**src/rtl/spi_3wire_readback_capture.sv**
```systemverilog
// Receive side of the 3-wire SPI stage: samples the returning io line on internally
// generated sck edges, deserialises the bits and hands the word out over valid/ready.
module spi_3wire_readback_capture #(
  parameter int MAX_BITS     = 32,
  parameter int SYNC_STAGES  = 2,
  parameter int SAMPLE_DELAY = 2
) (
  input  logic                CLK100MHZ,
  input  logic                reset_n,
  input  logic                io_in,
  input  logic                slave_en,
  input  logic                cs_next,
  input  logic                sck_next,
  input  logic                sample_edge,
  input  logic                lsb_first,
  input  logic [5:0]          num_bits,
  input  logic                rx_ready,
  input  logic                overrun_clr,
  output logic [MAX_BITS-1:0] rx_data,
  output logic                rx_valid,
  output logic                overrun,
  output logic                busy
);

  localparam int CW = $clog2(MAX_BITS + 1);
  localparam int IW = $clog2(MAX_BITS);
  localparam logic [CW-1:0] MAX_NB  = CW'(MAX_BITS);
  localparam logic [6:0]    MAX_NB7 = 7'(MAX_BITS);

  logic [SYNC_STAGES-1:0] sync_q;
  logic                   io_sync;
  logic                   sck_prev;
  logic                   edge_ev;
  logic                   sample;
  logic                   dly_busy;
  logic [CW-1:0]          count;
  logic [MAX_BITS-1:0]    shift_reg;
  logic [CW-1:0]          nb_q;
  logic                   lsb_q;

  logic [CW-1:0]          eff_nb;
  logic [CW-1:0]          cur_nb;
  logic                   cur_lsb;
  logic [MAX_BITS-1:0]    shift_nxt;
  logic [IW-1:0]          bit_idx;
  logic                   word_done;
  logic                   abort;

  assign io_sync = sync_q[SYNC_STAGES-1];

  always_ff @(posedge CLK100MHZ or negedge reset_n) begin
    if (!reset_n) begin
      sync_q   <= '0;
      sck_prev <= 1'b0;
    end else begin
      sync_q   <= {sync_q[SYNC_STAGES-2:0], io_in};
      sck_prev <= sck_next;
    end
  end

  // sample_edge=0 selects the 0->1 transition of sck_next, 1 selects 1->0.
  assign edge_ev = slave_en && cs_next && (sck_next != sck_prev) &&
                   (sample_edge ? sck_prev : sck_next);

  generate
    if (SAMPLE_DELAY == 0) begin : g_no_delay
      assign sample   = edge_ev;
      assign dly_busy = 1'b0;
    end else begin : g_delay
      logic [SAMPLE_DELAY-1:0] dly_q;
      if (SAMPLE_DELAY == 1) begin : g_one
        always_ff @(posedge CLK100MHZ or negedge reset_n) begin
          if (!reset_n) dly_q <= '0;
          else          dly_q <= edge_ev;
        end
      end else begin : g_many
        always_ff @(posedge CLK100MHZ or negedge reset_n) begin
          if (!reset_n) dly_q <= '0;
          else          dly_q <= {dly_q[SAMPLE_DELAY-2:0], edge_ev};
        end
      end
      assign sample   = dly_q[SAMPLE_DELAY-1];
      assign dly_busy = |dly_q;
    end
  endgenerate

  // Word format is taken from the ports at the first bit and frozen until the word ends.
  always_comb begin
    eff_nb = CW'(num_bits);
    if (num_bits == 6'd0 || {1'b0, num_bits} > MAX_NB7) eff_nb = MAX_NB;
    cur_nb  = (count == '0) ? eff_nb : nb_q;
    cur_lsb = (count == '0) ? lsb_first : lsb_q;
    bit_idx = count[IW-1:0];
    shift_nxt = shift_reg;
    if (cur_lsb) shift_nxt[bit_idx] = io_sync;
    else         shift_nxt = {shift_reg[MAX_BITS-2:0], io_sync};
    word_done = sample && ((count + CW'(1)) == cur_nb);
    abort     = !cs_next && !dly_busy;
  end

  always_ff @(posedge CLK100MHZ or negedge reset_n) begin
    if (!reset_n) begin
      count     <= '0;
      shift_reg <= '0;
      nb_q      <= '0;
      lsb_q     <= 1'b0;
    end else if (sample) begin
      if (count == '0) begin
        nb_q  <= eff_nb;
        lsb_q <= lsb_first;
      end
      if (word_done) begin
        count     <= '0;
        shift_reg <= '0;
      end else begin
        count     <= count + CW'(1);
        shift_reg <= shift_nxt;
      end
    end else if (abort) begin
      count     <= '0;
      shift_reg <= '0;
    end
  end

  // Handshake: a word transfers on any edge where rx_valid & rx_ready; rx_valid holds
  // with stable rx_data until then, and a word completing while still unaccepted is dropped.
  always_ff @(posedge CLK100MHZ or negedge reset_n) begin
    if (!reset_n) begin
      rx_data  <= '0;
      rx_valid <= 1'b0;
      overrun  <= 1'b0;
    end else begin
      if (word_done && (!rx_valid || rx_ready)) begin
        rx_data  <= shift_nxt;
        rx_valid <= 1'b1;
      end else if (rx_valid && rx_ready) begin
        rx_valid <= 1'b0;
      end
      if (word_done && rx_valid && !rx_ready) overrun <= 1'b1;
      else if (overrun_clr)                   overrun <= 1'b0;
    end
  end

  assign busy = (count != '0) || dly_busy;

endmodule
```
**config.mk**
```make
export PLATFORM = asap7
export DESIGN_NAME = spi_3wire_readback_capture
export DESIGN_NICKNAME = d
export VERILOG_FILES = /design/src/rtl/spi_3wire_readback_capture.sv
export SDC_FILE = /design/constraint.sdc
export NUM_CORES = 1
export LEC_CHECK = 0
export CORE_MARGIN = 1
export CORE_UTILIZATION = 50
export CORNER = WC
export CTS_CLUSTER_SIZE = 25
export DETAILED_ROUTE_END_ITERATION = 7
export DONT_BUFFER_PORTS = 1
export PLACE_DENSITY = 0.76
export SLEW_MARGIN = 20
export SYNTH_ARGS = -nofsm -noshare
export SYNTH_HDL_FRONTEND = slang
export SYNTH_SLANG_ARGS = --single-unit
```
**constraint.sdc**
```tcl
# times in ps, capacitances in fF
create_clock -name CLK100MHZ -period 870 [get_ports CLK100MHZ]
set_clock_uncertainty 10 [all_clocks]
set_input_delay 174 -clock CLK100MHZ [delete_from_list [all_inputs] [get_ports CLK100MHZ]]
set_output_delay 174 -clock CLK100MHZ [all_outputs]
set_load 5 [all_outputs]
```
# Yosys cells after proc, flatten, opt, wreduce, memory -nomap -nowiden
# Index checks and enable logic that the tools add are counted.
# Widths: inputs -> output; s select.
# word_totals
register_bits,84
latch_bits,0
mem_bits_rw,0
rom_bits,0
inputBits,16
output_inout_bits,35
wordCells,58
memories,0
# classes
n_addsub,1
n_mul,0
n_div,0
n_lt_le_gt_ge,3
n_eq_ne,2
shifts,0
n_mux,18
n_bitwise,0
reduce_logical,24
# op_table
operator,count
$mux 32,4
$bwmux 32,1
$mux 6,5
$logic_not 6->1,2
$logic_and 1x1->1,10
$mux 1,7
$add 6x1->6 const B,1
$eq 6x6->1,1
$gt 6x6->1 const B,1
$lt 5x6->1 const B,1
$reduce_bool 2->1,3
$reduce_bool 6->1,1
$demux 1 s5,1
$ge 5x1->1 const B,1
$logic_not 1->1,4
$logic_or 1x1->1,3
$reduce_or 2->1,1
$ne 1x1->1,1

# Depth between registers and ports, before layout
# Gate-level depths: netlist of the first run.
# depth
depth_word,9
ltp_mapped,11

# Worst setup path before layout of the first run
# OpenSTA, ideal clock, no wires.
# synth_path
path_type,input -> register
from,in num_bits[5]
to,reg rx_data[4]
t_arrival_ps,520.0
required_ps,825.8
path_slack_ps,305.8
cell_stages,7
path_cell_list,BUFx2 -> OR4x1 -> NAND3x1 -> AND5x2 -> BUFx3 -> AO31x2 -> OA21x2
# synth_via
elab_chain_cells,7
# synth_lines
element,line_no,text
from (decl),16,"input logic [5:0] num_bits,"
$gt 6x6->1 / $logic_not 6->1 (equally long branches),90,"if (num_bits == 6'd0 || {1'b0, num_bits} > MAX_NB7) eff_nb = MAX_NB;"
$logic_or 1x1->1,90,
$mux 6 (*),90,
$mux 6 (*),--,
$eq 6x6->1 (*),97,word_done = sample && ((count + CW'(1)) == cur_nb);
$logic_and 1x1->1 (*),97,
$logic_and 1x1->1 (*),133,if (word_done && (!rx_valid || rx_ready)) begin
to (signal assigned),134,rx_data <= shift_nxt;
to (decl),19,"output logic [MAX_BITS-1:0] rx_data,"
# Mark *: on every way between the ends. The rest lies on a longest branch, timed or not.
# A chain may end at the register's enable or synchronous reset.

# Worst setup path after layout of the first run
# layout_path
from,reg count[0]
to,reg rx_data[14]
# layout_via
elab_chain_cells,6
# layout_lines
element,line_no,text
from (decl),36,logic [CW-1:0] count;
from (signal assigned),116,count <= count + CW'(1);
$lt 5x6->1 (implied by the code) / $ge 5x1->1 (equally long branches),95,if (cur_lsb) shift_nxt[bit_idx] = io_sync;
$logic_and 1x1->1 (implied by the code),95,
$mux 1 (implied by the code),95,
$demux 1 s5,95,
$bwmux 32,95,
$mux 32,95,
# Several ways; a longest one is shown, not always the timed one.

==> results of run 1 <==
==> layout by cell type (no fill, tap or decap), types with 9 or more instances in the layout <==
cell	netlist	routed
AOI21x1	42	42
TIEHIx1	1	84
NAND2x1	18	18
BUFx4	0	9
OAI21x1	9	9
OR3x1	15	15
AND2x2	20	20
AO31x2	32	32
OA21x2	73	73
AND3x1	38	38
BUFx2	32	11
AND4x1	12	12
OAI22x1	34	34
AO21x1	52	51
DFFASRHQNx1	84	84
INVx1	60	60
==> where the power goes <==
group / switching [uW] / total [uW] / internal [uW]
logic: 47.7 / 77.7 / 29.3
clock network: 29.0 / 58.8 / 29.8
registers: 5.45 / 76.4 / 70.8
==> cells by family after synthesis <==
logic type	after synthesis
buffers and inverters	112
AO/OA/AOI/OAI	249
flip-flops	84
other	1
XOR/XNOR	3
AND/OR/NAND/NOR	131
==> stage by stage <==
step	util	cells	instance area (um2)	worst slack (ps)
floorplan	-	663	87.61	305.8
global placement	0.5264	718	86.21	154.2
detailed placement	0.5264	718	86.21	139.7
CTS	0.5375	733	88.03	134.6
global route	0.5375	733	88.03	111.2
finish	0.5375	733	88.03	126.9
==> worst max path at each step <==
stage,startpoint,to,slack (ps),depth (start not counted)
detailed placement,count[3]$_DFFE_PN0P_,rx_data[30]$_DFFE_PN0P_,140,7
CTS,count[0]$_DFFE_PN0P_,rx_data[30]$_DFFE_PN0P_,135,7
global placement,count[3]$_DFFE_PN0P_,rx_data[3]$_DFFE_PN0P_,154,7
finish,count[0]$_DFFE_PN0P_,rx_data[14]$_DFFE_PN0P_,127,7
global route,count[0]$_DFFE_PN0P_,rx_data[16]$_DFFE_PN0P_,111,7
floorplan,num_bits[5],rx_data[4]$_DFFE_PN0P_,306,7
==> routing by layer <==
metal,track usage,up-vias
M2,0.2069,3219
M4,0.02254,45
M5,0.02400,0
M7,0,-
M3,0.1791,327
M1,-,2083
M6,0,0
==> worst max-delay path: stages, from the launching register on <==
cell	delay [ps]
DFFASRHQNx1	183
AND3x1	107
AO21x1	54
AND3x1	42
OA22x2	86
BUFx2	131
AO31x2	58
OA21x2	32
==> area by class of cell <==
class / instances / area (um2)
timing repair buffer: 13 / 1.094
inverter: 60 / 2.624
multi-input combinational: 383 / 44.24
tie: 84 / 3.674
sequential: 84 / 31.84
tap: 94 / 2.741
clock buffer: 15 / 1.823
fill: 821 / 75.74
==> reports/metrics.yaml, run 1 <==
status: "finished, final reports clean"
synthArstFlopShare: 1.000
synthTopCellsByArea: "DFFASRHQNx1 38%, AO31x2 8.9%, OA21x2 8.9%"
setup_tns_ps: 0
synth_common_cells: "84 x DFFASRHQNx1, 73 x OA21x2, 60 x INVx1, 52 x AO21x1, 42 x AOI21x1"
first_pass_iters: 4
die_area_um2: 223.8
yosys_warnings: 1
drv_cap: 0
period_needed_ps: 743.1
vdd_ir_drop_max_mv: 0.8020
synth.most_common_cell: "DFFASRHQNx1"
globalplace.congestion: 0.5737
ys_ff_latch: 84
p_per_area_mw_per_mm2: 2419
postCtsSetupRepairBufs: 0
rows: 47
m3_length_um: 807
core_um2: 163.8
netlist.area_leader.share: 0.3792
antenna_left: 0
synth_comb_area_leader: "compound AO/OA/AOI/OAI gates"
period_share: 0.8542
cts_sinks: 84
worst-r2r-setup-slack_ps: 127
synth_area_leader_cell: "DFFASRHQNx1"
critical_path_arrival_ps: 798
cts_made_buffers: 9
antenna_cells: 0
die_h_um: 14.96
fmax_mhz: 1346
port_buffers: 0
syn_area_um2: 83.98
cts_tree: "built"
cts-root-buf: "BUFx4"
crit_path_start_kind: "flop"
vias_per_cell: 7.741
totalWireLength_um: 1602
finalSetupViolations: 0
cts.path.max_buffers: 2
end_kind: "flop"
ys_types: 35
synth_area_per_cell_um2: 0.1448
synthAdderAreaFrac: 0
ctsResizeCount: 0
grt_max_degree: 85
p_leak_uw: 0.8745
critical_path.max_fanout: 22
hold_ws_ps: 35.21
path_class: "flop to flop"
route.detailed.drc: 0
wire_per_inst_um: 2.186
finalHoldViolCount: 0
hold_class: "primary input to async pin"
synth-compound-area-share: 0.3715
grt_pass1_vias: 5124
die_x_um: 14.96
power_uw: 212.9
wl_m2_um: 601
m4_length_um: 154
slew_headroom: 0.2689
clk_pin_slew_worst_paths_ps: 38
drv_slew: 0
required_ps: 925
synth_xor_area_frac: 0.005903
rsz0062_at_grt: "false"
synth-simple-area-share: 0.1491
yosysSeqAreaShare: 0.3792
initial_utilization: 0.5128
ys.flop_type: "DFFASRHQNx1"
cts_hold_buf: 0
reg2reg_to: "rx_data[14]$_DFFE_PN0P_"
drt_iter0_drc: 114
nNetsFinal: 651
syn_inst: 580
tightest_slew_ps: 233.9
globalRouteOverflowTotal: 0
vias: 5674
io-pin-count: 51
dp_hpwl_um: 1116
top_layer: "M5"
syn_to_final_growth_pct: 4.826
layout-drive-gt1-share: 0.2645
reg2regPathDepth: 7
r2r-start: "count[0]$_DFFE_PN0P_"
gr-usage-all-layers: 0.08858
h-tree-depth: 3
clk_latency_ps: 95
grt_pass1_wl_um: 2590
(Power assumes the default switching activity.)
==> run 2, diff against run 1 <==
--- a/config.mk
+++ b/config.mk
@@ -11,7 +11,7 @@
 export CTS_CLUSTER_SIZE = 25
 export DETAILED_ROUTE_END_ITERATION = 7
 export DONT_BUFFER_PORTS = 1
-export PLACE_DENSITY = 0.76
+export PLACE_DENSITY = 0.68
 export SLEW_MARGIN = 20
 export SYNTH_ARGS = -nofsm -noshare
 export SYNTH_HDL_FRONTEND = slang
==> run 2 against run 1 <==
  * Final area barely moved
  * Fmax barely moved
  * Worst setup slack worse by 0.63 ps
  * Highest routed layer unchanged
  * Final cell count stayed put
  * Hold slack got worse by 5.3 ps
  * Critical path depth unchanged
  * Clock-buffer cell count down 1
  * Die area stayed put
  * Utilization hardly changed
  * First-iteration DRC count fell by 5.3%
  * Wire length rose by 1.9%
==> reports/metrics.yaml, run 2 (synthesis results as in run 1) <==
status: "finished, final reports clean"  # unchanged
tightest_slew_ps: 242.8  # was 233.9 ps
reg2reg_to: "rx_data[1]$_DFFE_PN0P_"  # was rx_data[14]$_DFFE_PN0P_
globalRouteOverflowTotal: 0  # unchanged
nNetsFinal: 650  # was 651
route.detailed.drc: 0  # unchanged
crit_path_start_kind: "flop"  # unchanged
worstPathCellList: "AND3x2 -> OA211x2 -> OA21x2 -> OA22x2 -> BUFx2 -> AO31x2 -> OA21x2"  # was AND3x1 -> AO21x1 -> AND3x1 -> OA22x2 -> BUFx2 -> AO31x2 -> OA21x2
wire_per_inst_um: 2.226  # was 2.186 um
cts_hold_buf: 0  # unchanged
required_ps: 927  # was 925 ps
hold_ws_ps: 29.90  # was 35.21 ps
clk_pin_slew_worst_paths_ps: 39  # was 38 ps
first_pass_iters: 3  # was 4
initial_utilization: 0.5128  # unchanged
hold_class: "primary input to async pin"  # unchanged
critical_path.max_stage_delay_ps: 182  # was 183 ps
fmax_mhz: 1345  # was 1346 MHz
grt_max_degree: 85  # unchanged
syn_to_final_growth_pct: 4.809  # was 4.826%
cts.path.max_buffers: 2  # unchanged
utilization: 0.5374  # was 0.5375
final_area_um2: 88.02  # was 88.03 um2
setup_tns_ps: 0  # unchanged
finalHoldViolCount: 0  # unchanged
core_um2: 163.8  # unchanged
clk_latency_ps: 95  # about the same
path_class: "flop to flop"  # unchanged
slew_headroom: 0.2414  # was 0.2689
port_buffers: 0  # unchanged
h-tree-depth: 3  # unchanged
r2r-start: "count[3]$_DFFE_PN0P_"  # was count[0]$_DFFE_PN0P_
drt_iter0_drc: 108  # was 114
antenna_left: 0  # unchanged
critical_path.max_fanout: 22  # unchanged
vias: 5593  # was 5674
drv_slew: 0  # unchanged
postCtsSetupRepairBufs: 0  # unchanged
period_needed_ps: 743.8  # was 743.1 ps
cp-startpoint: "count[3]$_DFFE_PN0P_"  # was count[0]$_DFFE_PN0P_
layout_common_cells: "84 x DFFASRHQNx1, 84 x TIEHIx1, 73 x OA21x2"  # unchanged
p_per_area_mw_per_mm2: 2433  # was 2419 mW/mm2
die_h_um: 14.96  # unchanged
reg2regPathDepth: 7  # unchanged
end_kind: "flop"  # unchanged
slowest_stage: "DFFASRHQNx1"  # unchanged
vdd_ir_drop_max_mv: 0.7573  # was 0.8020 mV
grt_pass1_wl_um: 2623  # was 2590 um
crit_top_cell: "OA21x2"  # was AND3x1
dp_hpwl_um: 1111  # was 1116 um
rsz0062_at_grt: "false"  # unchanged
critical_path_arrival_ps: 801  # was 798 ps
vias_per_cell: 7.630  # was 7.741
period_share: 0.8549  # was 0.8542
setup_slack_ps: 126.2  # was 126.9 ps
layout-drive-gt1-share: 0.2645  # unchanged
post-place-ws_ps: 141.6  # was 139.7 ps
ctsResizeCount: 0  # unchanged
cts_tree: "built"  # unchanged
cts-root-buf: "BUFx4"  # unchanged
place_area_um2: 86.11  # was 86.21 um2
finalSetupViolations: 0  # unchanged
rows: 47  # unchanged
io-pin-count: 51  # unchanged
drv_cap: 0  # unchanged
die_area_um2: 223.8  # unchanged
p_leak_uw: 0.8743  # was 0.8745 uW
globalplace.congestion: 0.5545  # was 0.5737
antenna_cells: 0  # unchanged
die_x_um: 14.96  # unchanged
worst-r2r-setup-slack_ps: 126  # was 127 ps
totalWireLength_um: 1632  # was 1602 um
grt_pass1_vias: 5117  # was 5124
gr-usage-all-layers: 0.09000  # was 0.08858
cts_made_buffers: 9  # unchanged
cts_sinks: 84  # unchanged
-- run 2: cell count changes in the layout (fill, tap and decap cells not counted), sizes merged --
cell,delta
BUF,-2
INV,+2
-- run 2: worst max-delay path by stage --
stage	slack (ps)	depth (start not counted)	endpoint
3_5_place_dp	142	7	rx_data[2]$_DFFE_PN0P_
2_1_floorplan	306	7	rx_data[4]$_DFFE_PN0P_
6_report	126	7	rx_data[1]$_DFFE_PN0P_
5_1_grt	106	7	rx_data[3]$_DFFE_PN0P_
4_1_cts	136	7	rx_data[2]$_DFFE_PN0P_
3_3_place_gp	148	7	rx_data[2]$_DFFE_PN0P_
-- run 2: where the power goes --
group	switching, uW	leakage (uW)	total, uW	internal, uW
Sequential	5.48	0.164	76.4	70.7
Combinational	47.5	0.677	77.4	29.2
Clock	30.5	0.0334	60.3	29.8
Total	83.5	0.874	214	130
-- run 2: cell type report --
type / count / area (um2)
fillers: 878 / 75.76
clock buffers: 14 / 1.750
tie cells: 84 / 3.674
well taps: 94 / 2.741
multi-input cells: 383 / 44.24
clock inverters: 2 / 0.1604
inverters: 60 / 2.624
repair buffers: 12 / 0.9914
flip-flops and latches: 84 / 31.84
-- run 2: metrics by stage --
| stage | instances | total power [uW] |
|---|---|---|
| finish | 733 | 214.1 |
| floorplan | 663 | 151.8 |
| global placement | 717 | 154.8 |
| global route | 733 | 221.9 |
| detailed placement | 717 | 155.5 |
| CTS | 733 | 215.3 |
-- run 2: per-layer routing --
layer	vias to the layer above	track usage	routed length [um]
M4	41	0.01992	129
M7	-	0	0
M1	2081	-	-
M5	0	0.02545	42
M3	295	0.1792	803
M6	0	0	0
M2	3176	0.2153	658
-- run 2: critical path: cells and delay by family (launching register included) --
kind / cells / cell delay (ps)
DFF: 1 / 182
AOI/OAI and AO/OA: 5 / 271
buffers and inverters: 1 / 126
and+or+nand+nor: 1 / 109
==> run 3, diff against run 2 <==
--- a/config.mk
+++ b/config.mk
@@ -5,9 +5,10 @@
 export SDC_FILE = /design/constraint.sdc
 export NUM_CORES = 1
 export LEC_CHECK = 0
-export CORE_MARGIN = 1
+export CORE_MARGIN = 0.5
 export CORE_UTILIZATION = 50
 export CORNER = WC
+export CTS_CLUSTER_DIAMETER = 30
 export CTS_CLUSTER_SIZE = 25
 export DETAILED_ROUTE_END_ITERATION = 7
 export DONT_BUFFER_PORTS = 1
==> run 3 against run 2 <==
  * Final area decreased by 0.13%
  * Sequential share of layout area about the same
  * Register-to-register slack improved by 9.5 ps
  * Final cell count unchanged
  * Critical endpoint unchanged
  * Largest cell class unchanged
  * Largest power group unchanged
==> reports/metrics.yaml, run 3 (synthesis results as in run 1) <==
cts_sinks: 84  # unchanged
grt_pass1_vias: 5147  # was 5117
top_usage_layer: "M2"  # unchanged
hold_class: "primary input to async pin"  # unchanged
wire_per_inst_um: 2.233  # was 2.226 um
die_area_um2: 194.9  # was 223.8 um2
drv_cap: 0  # unchanged
globalplace.congestion: 0.5646  # was 0.5545
gr-usage-all-layers: 0.1062  # was 0.09000
globalRouteOverflowTotal: 0  # unchanged
h-tree-depth: 3  # unchanged
vdd_ir_drop_max_mv: 0.7539  # was 0.7573 mV
slew_headroom: 0.1918  # was 0.2414
status: "finished, final reports clean"  # unchanged
dp_hpwl_um: 1103  # was 1111 um
io-pin-count: 51  # unchanged
rsz0062_at_grt: "false"  # unchanged
cts_hold_buf: 0  # unchanged
use_m3: 0.2138  # was 0.1792
tightest_slew_ps: 258.6  # was 242.8 ps
antenna_left: 0  # unchanged
first_pass_iters: 3  # unchanged
ctsResizeCount: 0  # unchanged
cts_made_buffers: 9  # unchanged
rows: 47  # unchanged
p_per_area_mw_per_mm2: 2393  # was 2433 mW/mm2
finalHoldViolCount: 0  # unchanged
port_buffers: 0  # unchanged
grt_pass1_wl_um: 2624  # was 2623 um
critical_path.max_fanout: 22  # unchanged
crit_path_start_kind: "flop"  # unchanged
end_kind: "flop"  # unchanged
setup_slack_ps: 135.8  # was 126.2 ps
dp.cells: 717  # unchanged
cts-root-buf: "BUFx4"  # unchanged
route.detailed.drc: 0  # unchanged
antenna_cells: 0  # unchanged
period_share: 0.8440  # was 0.8549
nNetsFinal: 650  # unchanged
fill_cells: 908  # was 878
post-place-ws_ps: 144.1  # was 141.6 ps
postCtsSetupRepairBufs: 0  # unchanged
cts_tree: "built"  # unchanged
fmax_mhz: 1362  # was 1345 MHz
drv_slew: 0  # unchanged
syn_to_final_growth_pct: 4.670  # was 4.809%
setup_tns_ps: 0  # unchanged
finalSetupViolations: 0  # unchanged
final_cell_count_no_fill: 733  # unchanged
required_ps: 928  # was 927 ps
die_x_um: 13.96  # was 14.96 um
m4_usage: 0.01841  # was 0.01992
totalWireLength_um: 1637  # was 1632 um
use_m2: 0.2587  # was 0.2153
p_leak_uw: 0.8723  # was 0.8743 uW
vias: 5689  # was 5593
die_h_um: 13.96  # was 14.96 um
vias_per_cell: 7.761  # was 7.630
period_needed_ps: 734.2  # was 743.8 ps
critical_path_arrival_ps: 792  # was 801 ps
core_um2: 163.8  # unchanged
clk_latency_ps: 96  # was 95 ps
layout-drive-gt1-share: 0.2645  # unchanged
grt_max_degree: 85  # unchanged
initial_utilization: 0.5128  # unchanged
drt_iter0_drc: 131  # was 108
path_class: "flop to flop"  # unchanged
cts.path.max_buffers: 2  # unchanged
clk_pin_slew_worst_paths_ps: 38  # was 39 ps
layout_common_cells: "84 x DFFASRHQNx1, 84 x TIEHIx1, 73 x OA21x2"  # unchanged
## run 3: cell types whose count changed in the layout (fill, tap and decap cells not counted)
cell	before	now
BUFx2	9	11
BUFx3	3	2
BUFx6f	1	2
BUFx8	2	0
INVx3	1	0
INVx5	0	1
## run 3: path summary, 6_finish.rpt
kind	start	end	slack [ps]	cells past startpoint
max	count[0]$_DFFE_PN0P_	rx_data[1]$_DFFE_PN0P_	136	7
min	reset_n	rx_data[8]$_DFFE_PN0P_	32	0
max reg2reg	count[0]$_DFFE_PN0P_	rx_data[1]$_DFFE_PN0P_	136	7
min reg2reg	sync_q[0]$_DFF_PN0_	sync_q[1]$_DFF_PN0_	57	1
max in group asynchronous	reset_n	count[4]$_DFFE_PN0P_	785	0
min in group CLK100MHZ	sck_next	sck_prev$_DFF_PN0_	35	0
## run 3: cell type report
class / instances / area, um2 / share of cell area
Inverter: 60 / 2.624 / 0.02986
Clock buffer: 14 / 1.545 / 0.01758
Clock inverter: 2 / 0.1895 / 0.002156
Timing Repair Buffer: 12 / 1.050 / 0.01194
Tap cell: 94 / 2.741 / 0.03118
Sequential cell: 84 / 31.84 / 0.3622
Multi-Input combinational cell: 383 / 44.24 / 0.5032
Tie cell: 84 / 3.674 / 0.04180
## run 3: worst max-delay path: stages (launching register included)
cell	delay, ps
DFFASRHQNx1	181
AND3x1	107
AO21x1	53
AND3x1	39
OA22x2	85
BUFx2	125
AO31x2	58
OA21x2	32
## run 3: layer usage
layer | share of wire | up-vias | routed length, um
M7 | 0 | - | 0
M6 | 0 | 0 | 0
M5 | 0.023 | 0 | 38
M4 | 0.074 | 43 | 121
M3 | 0.50 | 312 | 817
M2 | 0.40 | 3252 | 659
M1 | - | 2082 | -
## run 3: through the flow
step | hold slack (ps) | util | power (uW) | instance area (um2)
CTS | 28.63 | 0.5367 | 211.4 | 87.90
floorplan | 57.23 | - | 151.8 | 87.61
global route | 22.64 | 0.5367 | 217.9 | 87.90
global placement | 57.89 | 0.5261 | 154.7 | 86.17
detailed placement | 58.21 | 0.5261 | 155.5 | 86.17
finish | 31.65 | 0.5367 | 210.3 | 87.90
## run 3: power breakdown
part           total (uW)  leakage (uW)  switching, uW  internal, uW
registers            76.4         0.164           5.53          70.7
logic                77.5         0.679           47.6          29.2
clock network        56.4        0.0293           30.7          25.7
